[config.mk]
export PLATFORM = asap7
export DESIGN_NAME = panda_pipe_ctrl
export DESIGN_NICKNAME = d
export VERILOG_FILES = /design/src/rtl/panda_pipe_ctrl.sv
export SDC_FILE = /design/constraint.sdc
export NUM_CORES = 1
export LEC_CHECK = 0
export ABC_AREA = 1
export ABC_CLOCK_PERIOD_IN_PS = 210
export BUFFER_PORTS_ARGS = -buffer_cell BUFx2_ASAP7_75t_R
export CORE_MARGIN = 1
export CORE_UTILIZATION = 52
export CORNER = BC
export DETAILED_ROUTE_END_ITERATION = 10
export PLACE_DENSITY_LB_ADDON = 0.08
export SYNTH_ARGS = -nofsm -noshare
export SYNTH_HDL_FRONTEND = slang
export SYNTH_SLANG_ARGS = --single-unit
[constraint.sdc]
# times in ps, capacitances in fF
create_clock -name clk_i -period 210 [get_ports clk_i]
set_clock_uncertainty 5 [all_clocks]
set_input_delay 31.5 -clock clk_i [delete_from_list [all_inputs] [get_ports clk_i]]
set_output_delay 31.5 -clock clk_i [all_outputs]
set_load 2 [all_outputs]
[src/rtl/panda_pipe_ctrl.sv]
`default_nettype none
// ============================================================================
//  Module      : panda_pipe_ctrl
//  Description : In-order pipeline hazard controller. Tracks a shadow copy of
//                the destination info for EX..WB, picks operand forwarding
//                sources, inserts load-use/RAW stalls, handles redirects and
//                external freezes, and counts stall and flush events.
//  Revision    : 1.0 - initial release
// ============================================================================
module panda_pipe_ctrl #(
  parameter  int ADDR_W     = 5,
  parameter  int MEM_STAGES = 1,
  parameter  int FWD_EN     = 1,
  parameter  int CNT_W      = 32,
  localparam int N          = MEM_STAGES + 2,
  localparam int SEL_W      = $clog2(N + 1)
) (
  input  logic              clk_i,
  input  logic              rst_i,
  input  logic              if_valid_i,
  input  logic [ADDR_W-1:0] id_rs1_addr_i,
  input  logic              id_rs1_used_i,
  input  logic [ADDR_W-1:0] id_rs2_addr_i,
  input  logic              id_rs2_used_i,
  input  logic [ADDR_W-1:0] id_rd_addr_i,
  input  logic              id_rd_we_i,
  input  logic              id_is_load_i,
  input  logic              ex_redirect_i,
  input  logic              ext_stall_i,
  output logic              pc_hold_o,
  output logic              if_id_flush_o,
  output logic              id_ex_bubble_o,
  output logic              id_valid_o,
  output logic [N-1:0]      stage_valid_o,
  output logic [SEL_W-1:0]  fwd_a_sel_o,
  output logic [SEL_W-1:0]  fwd_b_sel_o,
  output logic [CNT_W-1:0]  stall_cycles_o,
  output logic [CNT_W-1:0]  flush_count_o
);

  // Stages where a loaded value is not yet available (EX..M(k-1)).
  localparam logic [N-1:0] c_LD_STALL_MASK = {N{1'b1}} >> (N - MEM_STAGES);
  // Without forwarding only WB (written back via regfile bypass) is usable.
  localparam logic [N-1:0] c_NOFWD_MASK    = {N{1'b1}} >> 1;

  logic [N-1:0]      valid_q, valid_d;
  logic [N-1:0]      we_q, we_d;
  logic [N-1:0]      load_q, load_d;
  logic [ADDR_W-1:0] rd_q [N];
  logic [ADDR_W-1:0] rd_d [N];
  logic              id_valid_q, id_valid_d;
  logic [CNT_W-1:0]  stall_cnt_q, stall_cnt_d;
  logic [CNT_W-1:0]  flush_cnt_q, flush_cnt_d;

  logic [N-1:0]      match_a_w, match_b_w;
  logic [N-1:0]      stall_stage_w;
  logic              stall_a_w, stall_b_w, hazard_w;
  logic [SEL_W-1:0]  sel_a_w, sel_b_w;
  logic              pc_hold_w, flush_w, bubble_w;

  // Per-stage RAW match of each ID source against the shadow entries.
  for (genvar s = 0; s < N; s++) begin : g_match
    assign match_a_w[s] = valid_q[s] & we_q[s] & (rd_q[s] == id_rs1_addr_i) &
                          (id_rs1_addr_i != '0) & id_rs1_used_i;
    assign match_b_w[s] = valid_q[s] & we_q[s] & (rd_q[s] == id_rs2_addr_i) &
                          (id_rs2_addr_i != '0) & id_rs2_used_i;
  end

  assign stall_stage_w = (FWD_EN != 0) ? (load_q & c_LD_STALL_MASK) : c_NOFWD_MASK;

  // Youngest match decides source; a stalling youngest match yields select 0.
  always_comb begin
    sel_a_w   = '0;
    sel_b_w   = '0;
    stall_a_w = 1'b0;
    stall_b_w = 1'b0;
    for (int s = N - 1; s >= 0; s--) begin
      if (match_a_w[s]) begin
        stall_a_w = stall_stage_w[s];
        sel_a_w   = SEL_W'(s + 1);
      end
      if (match_b_w[s]) begin
        stall_b_w = stall_stage_w[s];
        sel_b_w   = SEL_W'(s + 1);
      end
    end
    if (stall_a_w || !id_valid_q) sel_a_w = '0;
    if (stall_b_w || !id_valid_q) sel_b_w = '0;
  end

  assign hazard_w = id_valid_q & (stall_a_w | stall_b_w);

  // Next-state of shadow entries, counters and pipeline control outputs.
  always_comb begin
    valid_d     = valid_q;
    we_d        = we_q;
    load_d      = load_q;
    rd_d        = rd_q;
    id_valid_d  = id_valid_q;
    stall_cnt_d = stall_cnt_q;
    flush_cnt_d = flush_cnt_q;
    pc_hold_w   = 1'b0;
    flush_w     = 1'b0;
    bubble_w    = 1'b0;
    if (ext_stall_i) begin
      pc_hold_w = 1'b1;
    end else begin
      valid_d[N-1:1] = valid_q[N-2:0];
      we_d[N-1:1]    = we_q[N-2:0];
      load_d[N-1:1]  = load_q[N-2:0];
      for (int s = 1; s < N; s++) rd_d[s] = rd_q[s-1];
      if (ex_redirect_i) begin
        flush_w     = 1'b1;
        bubble_w    = 1'b1;
        valid_d[0]  = 1'b0;
        we_d[0]     = 1'b0;
        load_d[0]   = 1'b0;
        rd_d[0]     = '0;
        id_valid_d  = 1'b0;
        flush_cnt_d = flush_cnt_q + CNT_W'(1);
      end else if (hazard_w) begin
        pc_hold_w   = 1'b1;
        bubble_w    = 1'b1;
        valid_d[0]  = 1'b0;
        we_d[0]     = 1'b0;
        load_d[0]   = 1'b0;
        rd_d[0]     = '0;
        stall_cnt_d = stall_cnt_q + CNT_W'(1);
      end else begin
        valid_d[0]  = id_valid_q;
        we_d[0]     = id_rd_we_i;
        load_d[0]   = id_is_load_i;
        rd_d[0]     = id_rd_addr_i;
        id_valid_d  = if_valid_i;
      end
    end
  end

  // State register with synchronous reset overriding any stall or redirect.
  always_ff @(posedge clk_i) begin
    if (rst_i) begin
      valid_q     <= '0;
      we_q        <= '0;
      load_q      <= '0;
      for (int s = 0; s < N; s++) rd_q[s] <= '0;
      id_valid_q  <= 1'b0;
      stall_cnt_q <= '0;
      flush_cnt_q <= '0;
    end else begin
      valid_q     <= valid_d;
      we_q        <= we_d;
      load_q      <= load_d;
      rd_q        <= rd_d;
      id_valid_q  <= id_valid_d;
      stall_cnt_q <= stall_cnt_d;
      flush_cnt_q <= flush_cnt_d;
    end
  end

  assign pc_hold_o      = pc_hold_w & ~rst_i;
  assign if_id_flush_o  = flush_w & ~rst_i;
  assign id_ex_bubble_o = bubble_w & ~rst_i;
  assign id_valid_o     = id_valid_q;
  assign stage_valid_o  = valid_q;
  assign fwd_a_sel_o    = sel_a_w;
  assign fwd_b_sel_o    = sel_b_w;
  assign stall_cycles_o = stall_cnt_q;
  assign flush_count_o  = flush_cnt_q;

endmodule
`default_nettype wire
After elaboration in Yosys (flattened, before gate mapping)

Cells that the tools add are included.

Bits in registers: 87
Output and inout bits: 75
Logic and storage cells: 82
Bits of input ports: 24

Reductions and logical operators: 8
$add $sub $neg: 2
Bitwise operators: 29
Equality and inequality tests: 7
Mux-type cells: 27

Operators with widths:

| kind                    | count |
|---|---|
| $add A32 B1 Y32 const B | 2 |
| $eq A5 B5 Y1            | 6 |
| $and A1 B1 Y1           | 25 |
| $mux W1                 | 17 |
| $mux W2                 | 8 |
| $mux W5                 | 2 |
| $reduce_bool A5 Y1      | 2 |
| $reduce_and A2 Y1       | 2 |
| $not A1 Y1              | 3 |
| $reduce_and A3 Y1       | 1 |
| $logic_or A1 B1 Y1      | 2 |
| $ne A2 B2 Y1 const B    | 1 |
| $logic_not A1 Y1        | 1 |
| $or A1 B1 Y1            | 1 |

Longest topological paths before layout

Gate-level depths: netlist of the first run.

Depth in word-level cells: 11
Mapped depth: 12
Mapped depth without buffers: 10

Least setup slack after synthesis of the first run

No wires, ideal clock.

Kind: flip-flop to flip-flop
Start point: reg stall_cnt_q[0], in the netlist stall_cycles_o[0]
End point: reg stall_cnt_q[23], in the netlist stall_cycles_o[23]
Arrival time: 196.5 ps
Required time: 191.1 ps
Stages on the path, launching flop included: 9
Buffers on the path: 1
Period minus slack after synthesis: 215.4 ps
Library setup time: 13.9 ps
Path slack: -5.4 ps
Cell sequence: DFFHQNx1 > NOR2x1 > NAND3x1 > NOR3x1 > BUFx6f > NAND3x1 > XOR2x2 > NAND2x1 > AOI21x1

Cells in the longest elaborated chain, start to end: 1

Ends and longest elaborated chain:

| what                   | line | RTL |
|---|---|---|
| start, declared        | 52   | `logic [CNT_W-1:0] stall_cnt_q, stall_cnt_d;` |
| start signal, assigned | 155  | `stall_cnt_q <= stall_cnt_d;` |
| $add A32 B1 Y32        | 128  | `stall_cnt_d = stall_cnt_q + CNT_W'(1);` |

No other way between the ends.
A chain may end at the register's enable or synchronous reset.

Worst setup path after layout of the first run

Start point: reg rd_q[13] (netlist bit)
End point: out pc_hold_o

Cells in the longest elaborated chain, start to end: 11
Elaborated cells between the ends (all ways): 16
Those cells by class: eq/ne (2); mux (5); bitwise (9)

Ends and longest elaborated chain:

| what                                          | line   | RTL |
|---|---|---|
| start, declared                               | 49     | `logic [ADDR_W-1:0] rd_q [N];` |
| start signal, assigned                        | 153    | `rd_q <= rd_d;` |
| $eq A5 B5 Y1 (on tied branches)               | 63, 65 |  |
| $and A1 B1 Y1 (on tied branches) (2 in a row) | 63, 65 |  |
| $and A1 B1 Y1 (on tied branches)              | 64, 66 |  |
| $mux W1 (on tied branches)                    | 78, 82 |  |
| $or A1 B1 Y1 (*)                              | 91     | `assign hazard_w = id_valid_q & (stall_a_w \| stall_b_w);` |
| $and A1 B1 Y1 (*)                             | 91     |  |
| $mux W1 (*)                                   | 121    | `end else if (hazard_w) begin` |
| $mux W1 (*)                                   | 112    | `if (ex_redirect_i) begin` |
| $mux W1 (*)                                   | 105    | `if (ext_stall_i) begin` |
| $and A1 B1 Y1 (*)                             | 160    | `assign pc_hold_o = pc_hold_w & ~rst_i;` |
| end, declared                                 | 30     | `output logic pc_hold_o,` |

Every way passes the cells marked *; elsewhere a longest branch is shown, timed or not.

==> results.md, run 1 <==
* Final core occ at 0.621
* Post-DR vias/cell at 6.53
* Post-DP Area at 102 µm²
* # clock sinks at 87
* Setup slack after layout at -58.7 ps
* Final Setup Violations at 47
* Least-Margin Pin Slew at 116 ps
* Pre-CTS WS at -13.1 ps
* Switching power at ~0.31 mW
* Slew Limit Headroom at 0.639
* I/O Pins at 99
* Max Cap Viol at 0
* Maximum clock frequency at 3720 MHz
* Status: finished, violations left
* Hold Crit Class: input port to flip-flop
* Worst-Skew Late Latency at 49 ps
* DRT antenna net count at 0
* Pwr Density at 11900 nW/µm²
* Core area at roughly 170 µm²
* Number of synthesized register bits at 87
* Vias in the first global route at between 6000 and 7000
* # rows at 48
* First-pass DRT Iterations at 4
* Num CTS Buffers at 9
* Startpoint Class: flip-flop
* Hold Vio Cnt, Final at 0
* RSZ-0062 raised after global routing: true
* CP endpoint kind: primary output
* M3 WL at ~890 µm
* Max IR drop VDD at between 4 and 5 mV
* Worst-path cell chain: XNOR2x2 > NOR2x1 > NAND2x1 > NOR3x1 > OAI21x1 > NOR2x1 > OAI21x1 > INVx1 > BUFx3
* Mapped Cells at 730
* CP required at approximately 170 ps
* CTS root buf: BUFx4
* H-tree depth at 3
* Crit-path max FO at 4
* Height of the chip at between 15 and 20 µm
* Worst-path clk slew at 20 ps
* Total die area at about 230 µm²
* Syn Std Cell Area at 88.5 µm²
* Max-slew violation count at 0
* Sw frac at 0.253
* Synth Flop Type: DFFHQNx1
* Period utilisation layout at 1.28
* WL M4 at between 100 and 150 µm
* Share of layout cells above drive strength 1 at 0.353
* Post-DR wirelength/cell at between 1.5 and 2 µm
* First-pass GRT wire length at 2960 µm
* Overall Global Routing Usage at 0.0993
* Int Pwr at 0.930 mW
* Comb power frac at 0.128
* Crit path largest cell delay at 49 ps
* Synth async-reset ratio at 0
* Syn_nets at 754
* Post-layout instance area at 105 µm²
* Initial Utilization at 0.525
* CTS tree: done
* Deepest clock path buffer count at 2
* Remaining global-route overflow at 0
* CP arrival at approximately 230 ps
* GPL Wtd Cong at 0.589
* # diodes at 0
* Vias at 6415
* # DRC at 0
* Lkg Pwr at 69.6 nW
* Area growth syn-to-layout at 18.5%
* Placed wire-length estimate at 1380 µm
* Largest net degree at the start of global routing at 61
* Clock Power Share at 0.358
* Initial DRC Count at 99
* Setup TNS at -1290 ps
* Avg Cell Area, Syn at 0.121 µm²
* Die width at between 15 and 20 µm
* Port-buffer cells at 98
* Failing checks: negative setup slack
* Wire length on M2 at between 700 and 800 µm
* Period minus WS final at between 200 and 300 ps
* Sequential area share after synthesis at 0.287
* Flop pwr share at 0.514
* Slowest cell on crit path: DFFHQNx1
* Synth cell types at 34
* Power, Total at 1.24 mW
* Critical path type: flip-flop to primary output
* Nets at a little over 900
* Yosys synthesis warning count at 1
* Final WL at 1790 µm
==> what timing repair did <==
action	CTS	global route
setup buffers	4	3
resized for setup	15	2
gates cloned	2	0
endpoints found under the setup margin	40	47
pin swaps	17	12
hold endpoints to repair	1	1
hold buffers	1	1
==> power groups by stage <==
stage               Clock [mW]  Combinational, mW  Sequential (mW)
floorplan                    0              0.118            0.664
global placement             0              0.155            0.664
detailed placement           0              0.156            0.664
CTS                      0.450              0.159            0.640
global route             0.466              0.167            0.640
finish                   0.445              0.159            0.640
==> through the flow <==
step | hold slack [ps] | std cells
finish | 3.35 | 982
global route | 0.432 | 982
CTS | 1.45 | 978
detailed placement | 36.1 | 955
global placement | 36.1 | 955
floorplan | 33.9 | 730
==> synthesized netlist by cell type (all sizes together), types with 2 or more instances <==
master  count  area (µm²)
BUF        31        3.00
OR4         7       0.714
AND4        8       0.816
NOR2       70        6.42
AND2       26        2.33
OA21       21        2.14
AOI21      61        7.12
AND3       41        3.60
OAI21      47        5.48
NAND2     100        9.04
XNOR2      18        2.90
DFFHQN     87        25.4
INV       113        5.09
NAND3      23        3.69
AO21       19        1.66
AOI211      5       0.875
AOI22       2       0.292
NOR3       11        1.90
OA211       4       0.467
XOR2       32        5.13
==> worst max-delay path: cells and delay by family, from the launching register on <==
| family | cells | cell delay, ps |
|---|---|---|
| simple gates | 4 | 51 |
| flops | 1 | 49 |
| compound gates | 2 | 32 |
| xor+xnor | 1 | 26 |
| buf+inv | 2 | 24 |
==> final cells by class <==
type / instances / area, µm²
Fill cell: 939 / 63.8
Inverter: 113 / 5.10
Tap cell: 96 / 2.80
Sequential cell: 87 / 25.4
Timing Repair Buffer: 171 / 14.3
Clock buffer: 15 / 1.88
Multi-Input combinational cell: 499 / 55.2
Clock inverter: 1 / 0.0729
==> cell usage in the layout (no fill, tap or decap), drive strengths merged, types with 21 or more instances in the layout <==
cell type  instances
NAND2            100
NAND3             23
DFFHQN            87
XOR2              32
BUF              186
INV              114
AOI21             61
NOR2              70
OAI21             47
AND2              26
AND3              41
OA21              21
==> sequential cells by signal, indices dropped and copies added (netlist names) <==
name	cells
load_q	1
stall_cycles_o	32
stage_valid_o	3
id_valid_o	1
we_q	3
rd_q	15
flush_count_o	32
==> per-layer routing <==
| metal | share of wire | GRT usage | vias to the layer above |
|---|---|---|---|
| M2 | 0.40 | 0.222 | 3440 |
| M1 | - | - | 2627 |
| M6 | 0 | 0 | 0 |
| M3 | 0.50 | 0.205 | 279 |
| M4 | 0.071 | 0.0270 | 69 |
| M5 | 0.031 | 0.0284 | 0 |
| M7 | 0 | 0 | - |
==> cell families (layout without fill, tap and decap cells) <==
| group | Yosys count | count (layout) | synth area share |
|---|---|---|---|
| compound gates | 161 | 161 | 0.207 |
| flops | 87 | 87 | 0.287 |
| simple gates | 288 | 288 | 0.324 |
| xor+xnor | 50 | 50 | 0.0908 |
| buf+inv | 144 | 300 | 0.0914 |
==> worst paths after layout <==
kind                            depth (start not counted)  slack (ps)                           start                              end
worst max-delay path                                    9         -59           rd_q[13]$_SDFFE_PP0N_                        pc_hold_o
worst min-delay path                                    4           3                 id_rd_addr_i[1]            rd_q[11]$_SDFFE_PP0N_
worst max register to register                         12         -27           rd_q[13]$_SDFFE_PP0N_  stall_cycles_o[20]$_SDFFE_PP0P_
worst min register to register                          1          37  flush_count_o[23]$_SDFFE_PP0P_   flush_count_o[23]$_SDFFE_PP0P_
(Power assumes the default switching activity.)
==> inputs of run 2 (changes only) <==
Settings changed: CTS_BUF_LIST from default to BUFx16f_ASAP7_75t_R, REMOVE_ABC_BUFFERS from default to 1.
==> results.md, run 2 (same netlist as run 1, synthesis figures left out) <==
* Post-DP Area at 102 µm² (+0.26%)
* # DRC at 0 (unchanged)
* Final Setup Violations at 47 (unchanged)
* GPL Wtd Cong at 0.591 (+0.37%)
* Lkg Pwr at 72.4 nW (+3.9%)
* Nets at 912 (+0.77%)
* Overall Global Routing Usage at 0.101 (+0.00145)
* Most frequent cells in the layout: INVx1 (104), BUFx2 (92), NAND2x1 (87), DFFHQNx1 (87), BUFx3 (74)
* Initial Utilization at 0.525 (unchanged)
* First-pass DRT Iterations at 4 (unchanged)
* # clock sinks at 87 (unchanged)
* Share of layout cells above drive strength 1 at 0.366 (+0.0129)
* R2R Setup Slk at -24 ps (+3 ps)
* H-tree depth at 3 (unchanged)
* Largest net degree at the start of global routing at 37 (-39%)
* Post-DR vias/cell at 6.47 (-1.0%)
* Maximum clock frequency at 3980 MHz (+7.0%)
* Deepest clock path buffer count at 2 (unchanged)
* Final WL at 1820 µm (+1.2%)
* Max IR drop VDD at 5.18 mV (+29%)
* Slew Limit Headroom at 0.685 (+0.0459)
* Failing checks: negative setup slack
* CTS tree: done
* Setup slack after layout at -41.2 ps (+17.5 ps)
* Most common cell after layout, fill and taps aside: INVx1
* Core area at 169 µm² (unchanged)
* CP arrival at 215 ps (-18 ps)
* Pre-CTS WS at -14.3 ps (-1.21 ps)
* Startpoint Class: flip-flop
* Port-buffer cells at 98 (unchanged)
* CP required at 174 ps (about the same)
* CP endpoint kind: primary output
* Status: finished, violations left
* Period minus WS final at 251 ps (-17.5 ps)
* Hold Slack at 13.4 ps (+10.0 ps)
* Area growth syn-to-layout at 21.8%
* Num CTS Buffers at 9 (unchanged)
* Critical path type: flip-flop to primary output
* I/O Pins at 99 (unchanged)
* Initial DRC Count at 104 (+5.1%)
* Crit-path max FO at 3 (-1)
* First-pass GRT wire length at 3000 µm (+1.2%)
* Least-Margin Pin Slew at 101 ps (-14.7 ps)
* Remaining global-route overflow at 0 (unchanged)
* Hold Crit Class: input port to flip-flop
* Hold Vio Cnt, Final at 0 (unchanged)
* RSZ-0062 raised after global routing: true
* Vias in the first global route at 6409 (+0.75%)
* Post-DR wirelength/cell at 1.84 µm (+0.45%)
* Worst-path clk slew at 11 ps (-8 ps)
* Max-slew violation count at 0 (unchanged)
* Die width at 15.0 µm (unchanged)
* Post-layout instance area at 108 µm² (+2.9%)
* Total die area at 226 µm² (unchanged)
* Max Cap Viol at 0 (unchanged)
* Pwr Density at 14200 nW/µm² (+20%)
* Setup TNS at -1075 ps (+215 ps)
* Height of the chip at 15.0 µm (unchanged)
* Period utilisation layout at 1.20 (-0.0834)
* Worst-Skew Late Latency at 40 ps (-9 ps)
* Vias at 6395 (-0.31%)
* CTS root buf: BUFx16f
* Placed wire-length estimate at 1410 µm (+2.2%)
* DRT antenna net count at 0 (unchanged)
* # diodes at 0 (unchanged)
* # rows at 48 (unchanged)
-- run 2: worst max-delay path, stage by stage, from the launching register on --
cell      delay, ps
DFFHQNx1         46
XNOR2x2          25
NOR2x1            8
NAND2x1          13
BUFx3            17
NOR2x2            8
NAND2x1           9
AOI21x1           9
OA211x2          24
BUFx6f           14
-- run 2: final cells by class --
type	instances	area (µm²)
Fill cell	952	60.9
Multi-Input combinational cell	499	55.6
Sequential cell	87	25.4
Timing Repair Buffer	178	14.9
Inverter	113	5.12
Clock buffer	9	2.89
Tap cell	96	2.80
Clock inverter	7	1.09
-- run 2: metal layers --
layer,routed length [µm],GRT usage,up-vias
M1,-,-,2642
M2,707,0.219,3429
M3,927,0.215,257
M4,123,0.0247,67
M5,57,0.0292,0
M6,0,0,0
M7,0,0,-
-- run 2: where the power goes --
group | switching [mW] | internal (mW) | total (mW) | leakage (nW)
logic | 0.0883 | 0.0789 | 0.167 | 54.6
clock network | 0.303 | 0.413 | 0.716 | 3.47
registers | 0.00865 | 0.637 | 0.646 | 14.3
total | 0.399 | 1.13 | 1.53 | 72.4
-- run 2: timing repair --
action	4_1_cts	5_1_grt
pin swaps	20	2
hold buffers	0	0
gates cloned	3	0
setup endpoints to repair	46	48
resized for setup	30	3
setup buffers	8	1
-- run 2: worst paths after layout --
path | from | to | cells after the start
hold reg to reg | flush_count_o[23]$_SDFFE_PP0P_ | flush_count_o[23]$_SDFFE_PP0P_ | 1
setup / recovery | rd_q[13]$_SDFFE_PP0N_ | id_ex_bubble_o | 9
setup reg to reg | rd_q[13]$_SDFFE_PP0N_ | stall_cycles_o[17]$_SDFFE_PP0P_ | 12
hold / removal | id_rd_addr_i[3] | rd_q[13]$_SDFFE_PP0N_ | 4
-- run 2: per-stage QoR --
step                utilization  cells  power [mW]
floorplan                     -    699       0.752
global placement          0.604    963       0.824
detailed placement        0.604    963       0.825
CTS                       0.639    990        1.54
global route              0.639    989        1.56
finish                    0.639    989        1.53
==> inputs of run 3 (changes only) <==
Settings changed: PLACE_DENSITY from default to 0.78, PLACE_DENSITY_LB_ADDON 0.08 to default.
==> results.md, run 3 (same netlist as run 1, synthesis figures left out) <==
* Sw frac at 0.244 (-0.0168)
* Startpoint Class: flip-flop
* M3 WL at 853 µm (-8.0%)
* Core area at 169 µm² (unchanged)
* Most frequent cells in the layout: INVx1 (107), BUFx2 (92), DFFHQNx1 (87)
* First-pass DRT Iterations at 3 (-1)
* CTS Hold Bufs at 0 (unchanged)
* Clock Power Share at 0.470 (+0.002)
* Hold Vio Cnt, Final at 0 (unchanged)
* Largest net degree at the start of global routing at 61 (+65%)
* Final Setup Violations at 47 (unchanged)
* Top Metal Used: M5
* First-pass GRT wire length at 2830 µm (-5.6%)
* Total die area at 226 µm² (unchanged)
* Placed cell count at 959 (-0.42%)
* Post-DR wirelength/cell at 1.76 µm (-4.2%)
* Post-layout instance area at 109 µm² (+0.82%)
* Worst-path clk slew at 10 ps (about the same)
* # diodes at 0 (unchanged)
* Vias in the first global route at 6096 (-4.9%)
* Hold Slack at 14.3 ps (+0.868 ps)
* Most common cell after layout, fill and taps aside: INVx1
* # rows at 48 (unchanged)
* Placed wire-length estimate at 1300 µm (-7.4%)
* Maximum clock frequency at 3980 MHz (about the same)
* Deepest clock path buffer count at 2 (unchanged)
* CP endpoint kind: primary output
* Hold Crit Class: input port to flip-flop
* Nets at 913 (+0.11%)
* R2r worst-path depth at 12 (unchanged)
* Post-DR vias/cell at 6.58 (+1.8%)
* Comb power frac at 0.109 (about the same)
* DRT antenna net count at 0 (unchanged)
* CTS root buf: BUFx16f
* Hold Path Stages at 4 (unchanged)
* Least-Margin Pin Slew at 138 ps (+37.2 ps)
* # clock sinks at 87 (unchanged)
* WL M4 at 151 µm (+23%)
* Fillers at 901 (-5.4%)
* Flop pwr share at 0.420 (-0.002)
* CTS tree: done
* Worst-Skew Late Latency at 40 ps (about the same)
* CP arrival at 215 ps (about the same)
* Int Pwr at 1.16 mW (+2.9%)
* Slew Limit Headroom at 0.569 (-0.116)
* Max-slew violation count at 0 (unchanged)
* Initial DRC Count at 77 (-26%)
* Switching power at 0.376 mW (-5.9%)
* Remaining global-route overflow at 0 (unchanged)
* Period minus WS final at 251 ps (+0.0386 ps)
* Pre-CTS WS at -7.55 ps (+6.72 ps)
* Failing checks: negative setup slack
* Height of the chip at 15.0 µm (unchanged)
* Wire length on M2 at 683 µm (-3.4%)
* Initial Utilization at 0.525 (unchanged)
* Fin cells at 990 (+0.10%)
* Status: finished, violations left
* Max IR drop VDD at 5.54 mV (+7.1%)
* Crit-path max FO at 3 (unchanged)
* Pwr Density at 14200 nW/µm² (-0.22%)
* H-tree depth at 3 (unchanged)
* CP required at 174 ps (about the same)
* Setup TNS at -1143 ps (-67.8 ps)
* Post-DP Area at 102 µm² (about the same)
* Die width at 15.0 µm (unchanged)
* Overall Global Routing Usage at 0.0952 (-0.00561)
* I/O Pins at 99 (unchanged)
* Vias at 6517 (+1.9%)
* Critical path type: flip-flop to primary output
* GPL Wtd Cong at 0.574 (-2.9%)
* # DRC at 0 (unchanged)
* Share of layout cells above drive strength 1 at 0.370 (+0.00406)
* Period utilisation layout at 1.20 (about the same)
* Max Cap Viol at 0 (unchanged)
* RSZ-0062 raised after global routing: true
* Lkg Pwr at 74.9 nW (+3.5%)
* Final WL at 1740 µm (-4.1%)
* Num CTS Buffers at 9 (unchanged)
* Area growth syn-to-layout at 22.8%
* Port-buffer cells at 98 (unchanged)
* Setup slack after layout at -41.2 ps (-0.0386 ps)
## run 3: cell types whose count changed in the layout (fill, tap and decap cells not counted), sizes merged
cell,previous run,this run
BUF,187,189
INV,118,119
CKINVDC,2,0
## run 3: stage by stage
step,util,power [mW]
6_report,0.644,1.54
5_1_grt,0.644,1.57
4_1_cts,0.634,1.54
3_5_place_dp,0.603,0.824
3_3_place_gp,0.603,0.823
2_1_floorplan,-,0.752
## run 3: worst paths after layout
path | startpoint | to | slack, ps
setup reg to reg | rd_q[12]$_SDFFE_PP0N_ | stall_cycles_o[31]$_SDFFE_PP0P_ | -27
hold / removal | id_rd_addr_i[0] | rd_q[10]$_SDFFE_PP0N_ | 14
setup / recovery | rd_q[12]$_SDFFE_PP0N_ | id_ex_bubble_o | -41
hold reg to reg | flush_count_o[23]$_SDFFE_PP0P_ | flush_count_o[23]$_SDFFE_PP0P_ | 37
## run 3: what timing repair did
action,in CTS,in global routing
setup endpoints to repair,39,48
setup buffers,7,6
gates cloned,4,2
pin swaps,9,22
gates resized for setup,19,31
## run 3: worst max-delay path, stage by stage (launching register included)
cell	delay [ps]
DFFHQNx1	46
XNOR2x2	26
NOR2x1	8
NAND2x1	15
NOR2x1	14
NAND2x1	13
AOI21x1	11
OA211x2	27
BUFx3	15
## run 3: cell type report
type	count	area [µm²]	share of cell area
sequential	87	25.4	0.233
clock inverter	6	0.437	0.00402
multi-input combinational	499	56.0	0.515
timing repair buffer	179	15.8	0.146
tap	96	2.80	0.0258
clock buffer	10	3.21	0.0295
inverter	113	5.09	0.0468
## run 3: routing by layer
metal	up-vias	GRT usage
M4	61	0.0252
M2	3483	0.219
M5	0	0.0281
M1	2645	-
M6	0	0
M7	-	0
M3	328	0.190
## run 3: power by group through the flow
stage	logic (mW)	clock network, mW	registers, mW
3_5_place_dp	0.160	0	0.664
4_1_cts	0.164	0.727	0.647
3_3_place_gp	0.159	0	0.664
6_report	0.168	0.724	0.647
2_1_floorplan	0.0872	0	0.665
5_1_grt	0.174	0.749	0.646
